==> config.mk <==
export PLATFORM = asap7
export DESIGN_NAME = uart_program_loader
export DESIGN_NICKNAME = d
export VERILOG_FILES = /design/src/rtl/uart_program_loader.sv
export SDC_FILE = /design/constraint.sdc
export NUM_CORES = 1
export LEC_CHECK = 0
export BUFFER_PORTS_ARGS = -buffer_cell BUFx3_ASAP7_75t_R
export CORE_ASPECT_RATIO = 1.75
export CORE_UTILIZATION = 58
export CORNER = BC
export CTS_CLUSTER_SIZE = 28
export DETAILED_ROUTE_END_ITERATION = 16
export GPL_TIMING_DRIVEN = 0
export HOLD_SLACK_MARGIN = 15.0
export MAX_ROUTING_LAYER = M5
export PLACE_DENSITY = 0.79
export SYNTH_ARGS = -nofsm -noshare
export SYNTH_HDL_FRONTEND = slang
export SYNTH_SLANG_ARGS = --single-unit
==> constraint.sdc <==
# times in ps, capacitances in fF
create_clock -name clk -period 760 [get_ports clk]
set_input_delay 114 -clock clk [delete_from_list [all_inputs] [get_ports clk]]
set_output_delay 114 -clock clk [all_outputs]
set_load 10 [all_outputs]
==> src/rtl/uart_program_loader.sv <==
// UART program loader: receives a framed word image over 8N1 serial and writes it into
// instruction/data RAM from address 0, holding busy high while a frame is in progress.
module uart_program_loader #(
  parameter int unsigned CLKS_PER_BIT = 434,
  parameter int unsigned MAX_WORDS    = 256,
  parameter int unsigned TIMEOUT_CLKS = 500000
) (
  input  logic        clk,
  input  logic        rst,
  input  logic        rx,
  output logic [15:0] mem_addr,
  output logic [15:0] mem_data,
  output logic        mem_wren,
  output logic        busy,
  output logic        done,
  output logic        err,
  output logic [15:0] words
);

  localparam int CW = (CLKS_PER_BIT > 2) ? $clog2(CLKS_PER_BIT) : 1;
  localparam int TW = $clog2(TIMEOUT_CLKS + 1);
  localparam logic [CW-1:0] HALF_M1 = CW'(CLKS_PER_BIT / 2 - 1);
  localparam logic [CW-1:0] BIT_M1  = CW'(CLKS_PER_BIT - 1);
  localparam logic [TW-1:0] TO_M1   = TW'(TIMEOUT_CLKS - 1);
  localparam logic [31:0]   MAXW    = MAX_WORDS;

  localparam logic [1:0] R_IDLE  = 2'd0;
  localparam logic [1:0] R_START = 2'd1;
  localparam logic [1:0] R_DATA  = 2'd2;
  localparam logic [1:0] R_STOP  = 2'd3;

  localparam logic [2:0] L_IDLE  = 3'd0;
  localparam logic [2:0] L_CNT_H = 3'd1;
  localparam logic [2:0] L_CNT_L = 3'd2;
  localparam logic [2:0] L_DAT_H = 3'd3;
  localparam logic [2:0] L_DAT_L = 3'd4;
  localparam logic [2:0] L_CHK   = 3'd5;
  localparam logic [2:0] L_DONE  = 3'd6;
  localparam logic [2:0] L_ERR   = 3'd7;

  logic          s1_q, s2_q;
  logic [1:0]    rs_q, rs_d;
  logic [CW-1:0] cnt_q, cnt_d;
  logic [2:0]    bit_q, bit_d;
  logic [7:0]    sh_q, sh_d;
  logic          bv_q, bv_d;
  logic          fe_q, fe_d;
  logic          start_det;

  logic [2:0]    ls_q, ls_d;
  logic [15:0]   n_q, n_d;
  logic [7:0]    cnth_q, cnth_d;
  logic [7:0]    hi_q, hi_d;
  logic [7:0]    chk_q, chk_d;
  logic [15:0]   words_q, words_d;
  logic [15:0]   addr_q, addr_d;
  logic [15:0]   data_q, data_d;
  logic          wren_q, wren_d;
  logic          done_q, done_d;
  logic          err_q, err_d;
  logic [TW-1:0] gap_q, gap_d;
  logic          gap_st, tmo;
  logic [15:0]   n_full, words_inc;

  assign start_det = (rs_q == R_IDLE) && !s2_q;

  // Receiver: start re-checked at half a bit, then every sample lands mid-bit
  always_comb begin
    rs_d  = rs_q;
    cnt_d = cnt_q;
    bit_d = bit_q;
    sh_d  = sh_q;
    bv_d  = 1'b0;
    fe_d  = 1'b0;
    case (rs_q)
      R_IDLE: begin
        if (!s2_q) begin
          rs_d  = R_START;
          cnt_d = '0;
          bit_d = '0;
        end
      end
      R_START: begin
        if (cnt_q == HALF_M1) begin
          cnt_d = '0;
          rs_d  = s2_q ? R_IDLE : R_DATA;
        end else begin
          cnt_d = cnt_q + 1'b1;
        end
      end
      R_DATA: begin
        if (cnt_q == BIT_M1) begin
          cnt_d = '0;
          sh_d  = {s2_q, sh_q[7:1]};
          bit_d = bit_q + 3'd1;
          if (bit_q == 3'd7) rs_d = R_STOP;
        end else begin
          cnt_d = cnt_q + 1'b1;
        end
      end
      default: begin
        if (cnt_q == BIT_M1) begin
          cnt_d = '0;
          rs_d  = R_IDLE;
          bv_d  = s2_q;
          fe_d  = !s2_q;
        end else begin
          cnt_d = cnt_q + 1'b1;
        end
      end
    endcase
  end

  assign busy      = (ls_q != L_IDLE) && (ls_q != L_DONE) && (ls_q != L_ERR);
  assign gap_st    = busy && (ls_q != L_CNT_H);
  assign tmo       = gap_st && (rs_q == R_IDLE) && !start_det && (gap_q == TO_M1);
  assign n_full    = {cnth_q, sh_q};
  assign words_inc = words_q + 16'd1;

  always_comb begin
    ls_d    = ls_q;
    n_d     = n_q;
    cnth_d  = cnth_q;
    hi_d    = hi_q;
    chk_d   = chk_q;
    words_d = words_q;
    addr_d  = addr_q;
    data_d  = data_q;
    wren_d  = 1'b0;
    done_d  = done_q;
    err_d   = err_q;
    gap_d   = gap_q;

    if (start_det || !gap_st) gap_d = '0;
    else if (rs_q == R_IDLE)  gap_d = gap_q + 1'b1;

    if (!busy) begin
      if (start_det) begin
        ls_d    = L_CNT_H;
        done_d  = 1'b0;
        err_d   = 1'b0;
        words_d = '0;
        chk_d   = '0;
        addr_d  = '0;
      end
    end else if (fe_q || tmo) begin
      ls_d  = L_ERR;
      err_d = 1'b1;
    end else if (bv_q) begin
      // The checksum byte is compared against the running value, never folded in
      if (ls_q != L_CHK) chk_d = chk_q ^ sh_q;
      case (ls_q)
        L_CNT_H: begin
          cnth_d = sh_q;
          ls_d   = L_CNT_L;
        end
        L_CNT_L: begin
          n_d = n_full;
          if ({16'd0, n_full} > MAXW) begin
            ls_d  = L_ERR;
            err_d = 1'b1;
          end else if (n_full == 16'd0) begin
            ls_d = L_CHK;
          end else begin
            ls_d = L_DAT_H;
          end
        end
        L_DAT_H: begin
          hi_d = sh_q;
          ls_d = L_DAT_L;
        end
        L_DAT_L: begin
          wren_d  = 1'b1;
          addr_d  = words_q;
          data_d  = {hi_q, sh_q};
          words_d = words_inc;
          ls_d    = (words_inc == n_q) ? L_CHK : L_DAT_H;
        end
        default: begin
          if (sh_q == chk_q) begin
            ls_d   = L_DONE;
            done_d = 1'b1;
          end else begin
            ls_d  = L_ERR;
            err_d = 1'b1;
          end
        end
      endcase
    end
  end

  always_ff @(posedge clk) begin
    if (!rst) begin
      s1_q    <= 1'b1;
      s2_q    <= 1'b1;
      rs_q    <= R_IDLE;
      cnt_q   <= '0;
      bit_q   <= '0;
      sh_q    <= '0;
      bv_q    <= 1'b0;
      fe_q    <= 1'b0;
      ls_q    <= L_IDLE;
      n_q     <= '0;
      cnth_q  <= '0;
      hi_q    <= '0;
      chk_q   <= '0;
      words_q <= '0;
      addr_q  <= '0;
      data_q  <= '0;
      wren_q  <= 1'b0;
      done_q  <= 1'b0;
      err_q   <= 1'b0;
      gap_q   <= '0;
    end else begin
      s1_q    <= rx;
      s2_q    <= s1_q;
      rs_q    <= rs_d;
      cnt_q   <= cnt_d;
      bit_q   <= bit_d;
      sh_q    <= sh_d;
      bv_q    <= bv_d;
      fe_q    <= fe_d;
      ls_q    <= ls_d;
      n_q     <= n_d;
      cnth_q  <= cnth_d;
      hi_q    <= hi_d;
      chk_q   <= chk_d;
      words_q <= words_d;
      addr_q  <= addr_d;
      data_q  <= data_d;
      wren_q  <= wren_d;
      done_q  <= done_d;
      err_q   <= err_d;
      gap_q   <= gap_d;
    end
  end

  assign mem_addr = addr_q;
  assign mem_data = data_q;
  assign mem_wren = wren_q;
  assign done     = done_q;
  assign err      = err_q;
  assign words    = words_q;

endmodule

==> results.ini, run 1 <==
[synthesis]
ys_ff_latch = 139
postSynthCellCount = 823
syn_avg_cell_area_um2 = 0.125
synth_area_leaders = DFFHQNx1, OA211x2, NAND2x1, AND3x1, INVx1
synth_nets = 826
synth_most_common_cell = DFFHQNx1
seq_area_frac_synth_pct = 39.5
synth-async-reset-ratio_pct = 0
yosysTopAreaCell = DFFHQNx1
yosysUniqueCellTypes = 32
synth_area_um2 = 103
synth_top_area_share_pct = 39.5
yosysWarnings = 1
ys.flop_type = DFFHQNx1
synth_common_cells = DFFHQNx1, INVx1, NAND2x1

[detailed_routing]
vias = 7312
dr.pass1.iters = 4
drcViolationCount = 0
wl_per_cell_um = 2.10
drtAntennaViolNets = 0
via_per_inst = 7.06
m2_length_um = 698
wl_m3_um = 1260
dr.first_iter.drc_count = 178
routed_wl_um = 2180
wl_m4_um = 134

[sta]
min_period_ps = 399
max_clock_freq_ghz = 2.51
post-route-period-util_pct = 52.5
skew_ps = 4.91
setup_viol = 0
maxSlewViolCount = 0
setup_tns_ps = 0
worstMarginPinSlew_ps = 73.0
slew_headroom_pct = 77.2
rsz0062_at_grt = no
hold_viol = 0

[cts]
path_clk_slew_ps = 11
cts-root-buf = BUFx4
clock-sinks = 139
clockBufferDepth = 2
clk_latency_ps = 64
cts_setup_buffers = 0
tritoncts = done
cts_resized = 0
cts_max_level = 4
cts_buffers = 17
ctsHoldBuffers = 0

[worst_hold_path]
min_path_type = flop to flop

[placement]
port_buffers = 54
dpl.hpwl_um = 1670
dpl_cell_area_um2 = 111
place.gp.congestion = 0.649

[worst_setup_path]
critPathArrivalTime_ps = 285
crit_path_end_kind = primary output
cp_max_fo = 10
startpoint_type = flop
timing.critical_path.required_ps = 646
crit_type = flop to primary output

[layout]
syn2layout_area_growth_pct = 14.1
layout-drive-gt1-share_pct = 37.9
seq_area_um2 = 40.5
fin_nets = 899
diodes = 0
design_area_um2 = 117
multi_input_area_um2 = 53.0
num-fill-cells = 896

[grt]
grt_use_total_pct = 14.9
grt_max_degree = 17
grt-ovfl-total = 0
grt_first_pass_wirelength_um = 3470
first_global_vias = 7156

[power_and_ir_drop]
vdd_drop_max_mv = 3.73
pwr_density_cell_nw_per_um2 = 5320
seq_power_share_pct = 44.5
clkPwrFrac_pct = 52.3
p_sw_share_pct = 19.7
switchingPower_w = 0.000123
p_int_w = 0.000500
combPwrFrac_pct = 3.2
total_leakage_power_nw = 85.5

[die]
ios = 55
die_w_um = 12.1
core.rowCount = 64
dieArea_um2 = 236
start_util_pct = 59.5
core-area_um2 = 173
die_y_um = 19.6

[run_status]
status = completed

[run]
max-cap-violations = 0

[cell type report]
type / instances / share of cell area [%]
Multi-Input combinational cell: 517 / 45.2
Sequential cell: 139 / 34.6
Clock buffer: 29 / 5.04
Timing Repair Buffer: 54 / 4.03
Inverter: 108 / 4.03
Buffer: 59 / 3.79
Tap cell: 128 / 3.19
Clock inverter: 1 / 0.0623
[path summary, 6_finish.rpt]
check / end / start / slack (ps) / cells after the start
worst max-delay path: busy / ls_q[1] / 361 / 7
worst max register to register: mem_addr[13] / ls_q[1] / 445 / 11
worst min register to register: s2_q / s1_q / 30 / 1
worst min-delay path: s2_q / s1_q / 30 / 1
[power groups by stage]
stage / Clock (W) / Combinational, W / Sequential, W
2_1_floorplan: 0 / 0.0000162 / 0.000286
3_3_place_gp: 0 / 0.0000194 / 0.000286
3_5_place_dp: 0 / 0.0000197 / 0.000286
4_1_cts: 0.000327 / 0.0000197 / 0.000278
5_1_grt: 0.000337 / 0.0000205 / 0.000277
6_report: 0.000326 / 0.0000198 / 0.000277
[metal layers]
layer | share of wire [%] | GRT usage (%) | vias up
M1 | - | - | 2916
M2 | 32 | 20.6 | 3985
M3 | 58 | 27.5 | 348
M4 | 6.2 | 2.82 | 63
M5 | 3.7 | 3.94 | 0
M6 | 0 | - | 0
M7 | 0 | - | -
[per-stage QoR]
step,hold WS (ps),utilization (%),cells,total power (W),setup slack (ps)
detailed placement,31.2,64.4,1005,0.000306,432
floorplan,30.4,-,823,0.000302,469
global placement,31.2,64.4,1005,0.000305,432
global route,30.6,67.8,1035,0.000634,350
CTS,29.9,67.8,1035,0.000624,364
finish,29.6,67.8,1035,0.000623,361
[cell usage in the layout (no fill, tap or decap), types with 32 or more instances in the layout]
cell type and instances:
OR3x1 32, INVx1 108, AND2x2 41, AND3x1 64, DFFHQNx1 139, OA211x2 62
NAND2x1 67, AO21x1 52, OA21x2 44, BUFx2 56, BUFx3 58
[sequential cells by signal, indices dropped and copies added, names as in the netlist]
register,cells
fe_q,1
bv_q,1
mem_wren,1
sh_q,8
mem_addr,16
hi_q,8
rs_q,2
gap_q,19
ls_q,3
done,1
err,1
cnth_q,8
mem_data,16
chk_q,8
s1_q,1
cnt_q,9
n_q,16
s2_q,1
words,16
bit_q,3
[cell families (layout without fill, tap and decap cells)]
logic type                Yosys count  in the layout  share of synthesized area [%]
and+or+nand+nor                   278            278                           24.6
buffers and inverters             167            251                           8.92
xor gates and xnor gates           42             42                           6.58
AOI/OAI and AO/OA                 197            197                           20.4
DFF                               139            139                           39.5
[worst max-delay path, cell delays in order (launching register included)]
cell and delay [ps]:
DFFHQNx1 34, BUFx2 24, AND2x2 22, NAND2x1 11, OAI21x1 22, INVx1 42
BUFx2 35, BUFx3 27
Power figures use the tool's default switching activity.
==> run 2, diff against run 1 <==
==> constraint.sdc (replaced) <==
# times in ps, capacitances in fF
create_clock -name clk -period 370 [get_ports clk]
set_input_delay 55.5 -clock clk [delete_from_list [all_inputs] [get_ports clk]]
set_output_delay 55.5 -clock clk [all_outputs]
set_load 10 [all_outputs]
==> run 2 against run 1 <==
  * Sequential share of layout area about the same
  * Combinational power increased by 110%
  * Register-to-register slack got worse by 390 ps
  * Via count hardly changed
  * Sequential power increased by 110%
  * Global-route usage is the same
  * Core utilization grew 0.085 points
  * Worst setup slack lost 330 ps
  * Final cell count up 0.19%
  * Critical endpoint unchanged
  * Largest power group unchanged
==> results.ini, run 2 (same netlist as run 1, synthesis figures left out) <==
[die]
die_y_um = 19.6  ; unchanged
core-area_um2 = 173  ; unchanged
core.rowCount = 64  ; unchanged
start_util_pct = 59.5  ; unchanged
ios = 55  ; unchanged
die_w_um = 12.1  ; unchanged
dieArea_um2 = 236  ; unchanged

[layout]
top_register = gap_q
final_cell_mix = DFFHQNx1, INVx1, NAND2x1
multi_input_area_um2 = 53.0  ; unchanged
diodes = 0  ; unchanged
seq_area_um2 = 40.5  ; unchanged
largest_register_ffs = 19  ; unchanged
layout-drive-gt1-share_pct = 38.1  ; +0.14 points
final_common_cell = DFFHQNx1
syn2layout_area_growth_pct = 14.2
fin_nets = 901  ; +0.22%
num-fill-cells = 896  ; unchanged

[power_and_ir_drop]
total_leakage_power_nw = 85.6  ; +0.10%
combPwrFrac_pct = 3.2  ; about the same
pwr_density_cell_nw_per_um2 = 10900  ; +110%
vdd_drop_max_mv = 7.66  ; +110%
power_w = 0.00128  ; +110%
switchingPower_w = 0.000252  ; +110%
seq_power_share_pct = 44.5  ; about the same
p_int_w = 0.00103  ; +110%
p_sw_share_pct = 19.7  ; about the same
clkPwrFrac_pct = 52.3  ; about the same

[sta]
worstMarginPinSlew_ps = 73.8  ; +0.841 ps
max_clock_freq_ghz = 2.92
slew_headroom_pct = 76.9  ; -0.26 points
rsz0062_at_grt = no
post-route-period-util_pct = 92.5
setup_viol = 0  ; unchanged
skew_ps = 5.85  ; +0.935 ps
min_period_ps = 342
setup_tns_ps = 0  ; unchanged
maxSlewViolCount = 0  ; unchanged
hold_viol = 0  ; unchanged

[worst_setup_path]
startpoint_type = flop
r2r_end = mem_addr[13]
crit_type = flop to primary output
cp_max_fo = 10  ; unchanged
timing.rr.start = ls_q[1]
crit_path_end_kind = primary output
critPathMostFrequentCell = BUFx2
crit_path_cell_trace = BUFx2 > AND2x2 > NAND2x1 > OAI21x1 > INVx1 > BUFx2 > BUFx3
timing.critical_path.required_ps = 315  ; -332 ps
ff2ff_path_depth = 11  ; unchanged
slowest_delay_ps = 42  ; about the same
r2r_setup_slack_ps = 53  ; -392 ps
critPathArrivalTime_ps = 287  ; +2 ps
slowest_stage = INVx1

[cts]
tritoncts = done
cts-root-buf = BUFx4
clockBufferDepth = 2  ; unchanged
cts_setup_buffers = 0  ; unchanged
clk_latency_ps = 65  ; about the same
cts_buffers = 17  ; unchanged
path_clk_slew_ps = 12  ; about the same
cts_max_level = 4  ; unchanged
cts_resized = 0  ; unchanged
clock-sinks = 139  ; unchanged

[placement]
dpl.hpwl_um = 1670  ; unchanged
port_buffers = 54  ; unchanged
place.gp.congestion = 0.649  ; unchanged

[grt]
grt_max_degree = 17  ; unchanged
first_global_vias = 7160  ; +0.056%
grt_use_total_pct = 14.9  ; unchanged
grt-ovfl-total = 0  ; unchanged
grt_first_pass_wirelength_um = 3470  ; about the same

[worst_hold_path]
min_to = s1_q
min_path_type = input pin to flop
hold_start = rx
hold_depth = 4  ; +3

[detailed_routing]
dr.first_iter.drc_count = 190  ; +6.7%
drcViolationCount = 0  ; unchanged
wl_per_cell_um = 2.10  ; -0.28%
vias = 7308  ; -0.055%
routed_wl_um = 2170  ; about the same
via_per_inst = 7.05  ; -0.25%
dr.pass1.iters = 5  ; +1
drtAntennaViolNets = 0  ; unchanged

[run_status]
status = completed

[run]
max-cap-violations = 0  ; unchanged

## run 2: cell types whose count changed in the layout (fill, tap and decap cells not counted)
cell	delta
BUFx2	+2
## run 2: worst max path at each step
| stage | cells past startpoint | endpoint | slack (ps) | startpoint |
|---|---|---|---|---|
| detailed placement | 11 | mem_addr[13] | 58 | ls_q[1] |
| global route | 7 | busy | 18 | ls_q[1] |
| floorplan | 8 | gap_q[16] | 88 | rs_q[0] |
| global placement | 11 | mem_addr[13] | 61 | ls_q[1] |
| finish | 7 | busy | 28 | ls_q[1] |
| CTS | 7 | busy | 32 | ls_q[1] |
## run 2: layer usage
| layer | wire (um) | track usage (%) | vias up |
|---|---|---|---|
| M7 | 0 | - | - |
| M6 | 0 | - | 0 |
| M5 | 80 | 3.91 | 0 |
| M4 | 136 | 2.82 | 61 |
| M3 | 1260 | 27.5 | 361 |
| M2 | 694 | 20.6 | 3966 |
| M1 | - | - | 2920 |
## run 2: final cells by class
| type | count | area share (%) |
|---|---|---|
| buffer | 59 | 3.78 |
| clock buffer | 29 | 5.04 |
| clock inverter | 1 | 0.0622 |
| inverter | 108 | 4.03 |
| multi-input combinational | 517 | 45.2 |
| sequential | 139 | 34.6 |
| tap | 128 | 3.18 |
| timing repair buffer | 56 | 4.15 |
## run 2: stage by stage
step	instances	util [%]	setup WS (ps)	cell area, um^2	hold WS, ps
final	1037	67.9	27.8	117	27.8
after CTS	1036	67.9	32.0	117	15.5
after global routing	1037	67.9	18.3	117	25.6
after global placement	1005	64.4	61.3	111	31.2
after floorplan	823	-	88.3	103	30.4
after detailed placement	1005	64.4	58.0	111	31.2
## run 2: worst max-delay path: cells and delay by family, from the launching register on
| family | cells | cell delay, ps |
|---|---|---|
| buffers and inverters | 4 | 127 |
| DFF | 1 | 34 |
| and+or+nand+nor | 2 | 33 |
| AOI/OAI and AO/OA | 1 | 22 |
## run 2: repair_timing
item / CTS / global route
hold buffers: 1 / 1
endpoints found under the setup margin: 0 / 0
hold endpoints to repair: 1 / 1
## run 2: power by group through the flow
stage	registers [W]	clock network, W	logic, W
global route	0.000569	0.000691	0.0000426
CTS	0.000570	0.000672	0.0000407
finish	0.000570	0.000669	0.0000411
floorplan	0.000587	0	0.0000332
detailed placement	0.000587	0	0.0000404
global placement	0.000587	0	0.0000398
==> run 3, diff against run 2 <==
--- a/config.mk
+++ b/config.mk
@@ -7,14 +7,14 @@
 export LEC_CHECK = 0
 export BUFFER_PORTS_ARGS = -buffer_cell BUFx3_ASAP7_75t_R
 export CORE_ASPECT_RATIO = 1.75
-export CORE_UTILIZATION = 58
+export CORE_UTILIZATION = 50
 export CORNER = BC
 export CTS_CLUSTER_SIZE = 28
 export DETAILED_ROUTE_END_ITERATION = 16
 export GPL_TIMING_DRIVEN = 0
 export HOLD_SLACK_MARGIN = 15.0
 export MAX_ROUTING_LAYER = M5
-export PLACE_DENSITY = 0.79
+export PLACE_DENSITY = 0.7
 export SYNTH_ARGS = -nofsm -noshare
 export SYNTH_HDL_FRONTEND = slang
 export SYNTH_SLANG_ARGS = --single-unit
==> run 3 against run 2 <==
  * Final cell count rose by 1.1%
  * Register-to-register slack better by 2 ps
  * Maximum frequency increased by 0.35%
  * Final area rose by 0.15%
  * Critical path depth is the same
  * Largest power group unchanged
  * Sequential power about the same
  * Die area up 14%
  * Critical endpoint unchanged
==> results.ini, run 3 (same netlist as run 1, synthesis figures left out) <==
[sta]
finalWorstSetupSlack_ps = 28.9  ; +1.19 ps
setup_tns_ps = 0  ; unchanged
skew_ps = 3.58  ; -2.26 ps
whs_ps = 29.9  ; +2.08 ps
slew_headroom_pct = 78.0  ; +1.1 points
post-route-period-util_pct = 92.2  ; -0.32 points
rsz0062_at_grt = no
hold_viol = 0  ; unchanged
setup_viol = 0  ; unchanged
max_clock_freq_ghz = 2.93  ; +0.35%
maxSlewViolCount = 0  ; unchanged
min_period_ps = 341  ; -1.19 ps
worstMarginPinSlew_ps = 70.4  ; -3.45 ps

[die]
ios = 55  ; unchanged
die_w_um = 12.8  ; +6.4%
dieArea_um2 = 269  ; +14%
start_util_pct = 51.0  ; -8.4 points
core-area_um2 = 201  ; +17%
core.rowCount = 69  ; +7.8%
die_y_um = 21.0  ; +6.9%

[detailed_routing]
dr.pass1.iters = 4  ; -1
dr.first_iter.drc_count = 134  ; -29%
m2_length_um = 728  ; +4.9%
wl_m4_um = 116  ; -15%
routed_wl_um = 2130  ; -1.8%
drcViolationCount = 0  ; unchanged
vias = 7086  ; -3.0%
wl_per_cell_um = 2.04  ; -2.9%
via_per_inst = 6.76  ; -4.1%
drtAntennaViolNets = 0  ; unchanged
wl_m3_um = 1230  ; -2.1%

[worst_setup_path]
timing.critical_path.required_ps = 315  ; about the same
crit_path_end_kind = primary output
startpoint_type = flop
crit_path_cell_trace = BUFx2 > AND2x2 > NAND2x1 > OAI21x1 > INVx1 > BUFx2 > BUFx3
ff2ff_path_depth = 11  ; unchanged
r2r_end = mem_addr[11]
crit_type = flop to primary output
startpoint = ls_q[1]
slowest_stage = INVx1
timing.rr.start = ls_q[1]
slowest_delay_ps = 41  ; about the same
crit_path_end = busy
cp_max_fo = 10  ; unchanged
r2r_setup_slack_ps = 55  ; +2 ps
critPathMostFrequentCell = BUFx2
critPathArrivalTime_ps = 286  ; about the same

[layout]
design_area_um2 = 117  ; +0.15%
largest_register_ffs = 19  ; unchanged
final_common_cell = DFFHQNx1
final_cell_mix = DFFHQNx1, INVx1, NAND2x1
layout-drive-gt1-share_pct = 38.1  ; +0.068 points
fin_nets = 901  ; unchanged
diodes = 0  ; unchanged
fin_cells = 1048  ; +1.1%
top_register = gap_q
syn2layout_area_growth_pct = 14.4

[run]
max-cap-violations = 0  ; unchanged

[placement]
dpl.hpwl_um = 1630  ; -2.5%
place_ws_ps = 56.4  ; -1.64 ps
port_buffers = 54  ; unchanged
dp.cells = 1015  ; +1.0%
place.gp.congestion = 0.635  ; -2.1%
dpl_cell_area_um2 = 111  ; +0.26%

[cts]
clk_latency_ps = 63  ; -2 ps
path_clk_slew_ps = 11  ; about the same
cts_setup_buffers = 0  ; unchanged
clockBufferDepth = 2  ; unchanged
cts-root-buf = BUFx4
tritoncts = done
cts_max_level = 4  ; unchanged
clock-sinks = 139  ; unchanged
cts_buffers = 17  ; unchanged

[grt]
first_global_vias = 6696  ; -6.5%
grt_max_degree = 17  ; unchanged
grt_first_pass_wirelength_um = 3280  ; -5.4%
grt-ovfl-total = 0  ; unchanged
grt_use_total_pct = 12.7  ; -2.2 points

[run_status]
status = completed

[power_and_ir_drop]
total_leakage_power_nw = 85.4  ; -0.23%
pwr_density_cell_nw_per_um2 = 10800  ; -1.6%
vdd_drop_max_mv = 9.96  ; +30%

[worst_hold_path]
min_path_type = input pin to flop

==> run 3: cell count changes in the layout (fill, tap and decap cells not counted) <==
| cell | before | now |
|---|---|---|
| BUFx12 | 5 | 3 |
| BUFx4f | 3 | 6 |
==> run 3: per-layer routing <==
metal	vias to the layer above	GRT usage, %	share of wire (%)
M1	2922	-	-
M5	0	2.81	2.5
M6	0	-	0
M3	266	23.6	58
M7	-	-	0
M4	59	2.76	5.4
M2	3839	17.5	34
==> run 3: what timing repair did <==
action / CTS / global route
hold endpoints to repair: 1 / 1
resized for setup: 0 / 0
hold buffers: 1 / 1
setup endpoints to repair: 0 / 0
==> run 3: worst min-delay path by stage <==
stage,start,endpoint,slack [ps],cells past startpoint
CTS,rx,s1_q,16,3
global placement,s1_q,s2_q,31,1
finish,rx,s1_q,30,4
detailed placement,s1_q,s2_q,31,1
floorplan,s1_q,s2_q,30,1
global route,rx,s1_q,28,4
==> run 3: area by class of cell <==
| class | instances | area [um^2] |
|---|---|---|
| Buffer | 59 | 4.43 |
| Clock buffer | 30 | 5.79 |
| Clock inverter | 1 | 0.0729 |
| Fill cell | 1107 | 83.8 |
| Inverter | 108 | 4.72 |
| Multi-Input combinational cell | 517 | 53.0 |
| Sequential cell | 139 | 40.5 |
| Tap cell | 138 | 4.02 |
| Timing Repair Buffer | 56 | 4.87 |
==> run 3: worst max-delay path: cells and delay by family (launching register included) <==
family | cells | cell delay (ps)
buffers and inverters | 4 | 127
AOI/OAI and AO/OA | 1 | 24
DFF | 1 | 34
and+or+nand+nor | 2 | 33
==> run 3: metrics by stage <==
step / utilization (%) / power, W
CTS: 58.3 / 0.00127
floorplan: - / 0.000620
global route: 58.4 / 0.00129
global placement: 55.4 / 0.000628
detailed placement: 55.4 / 0.000628
finish: 58.4 / 0.00126
==> run 3: power breakdown <==
part           internal [W]  leakage (nW)  switching, W
Combinational     0.0000138          57.0     0.0000271
Clock              0.000428          5.46      0.000223
Sequential         0.000569          22.9   0.000000780
Total               0.00101          85.4      0.000251
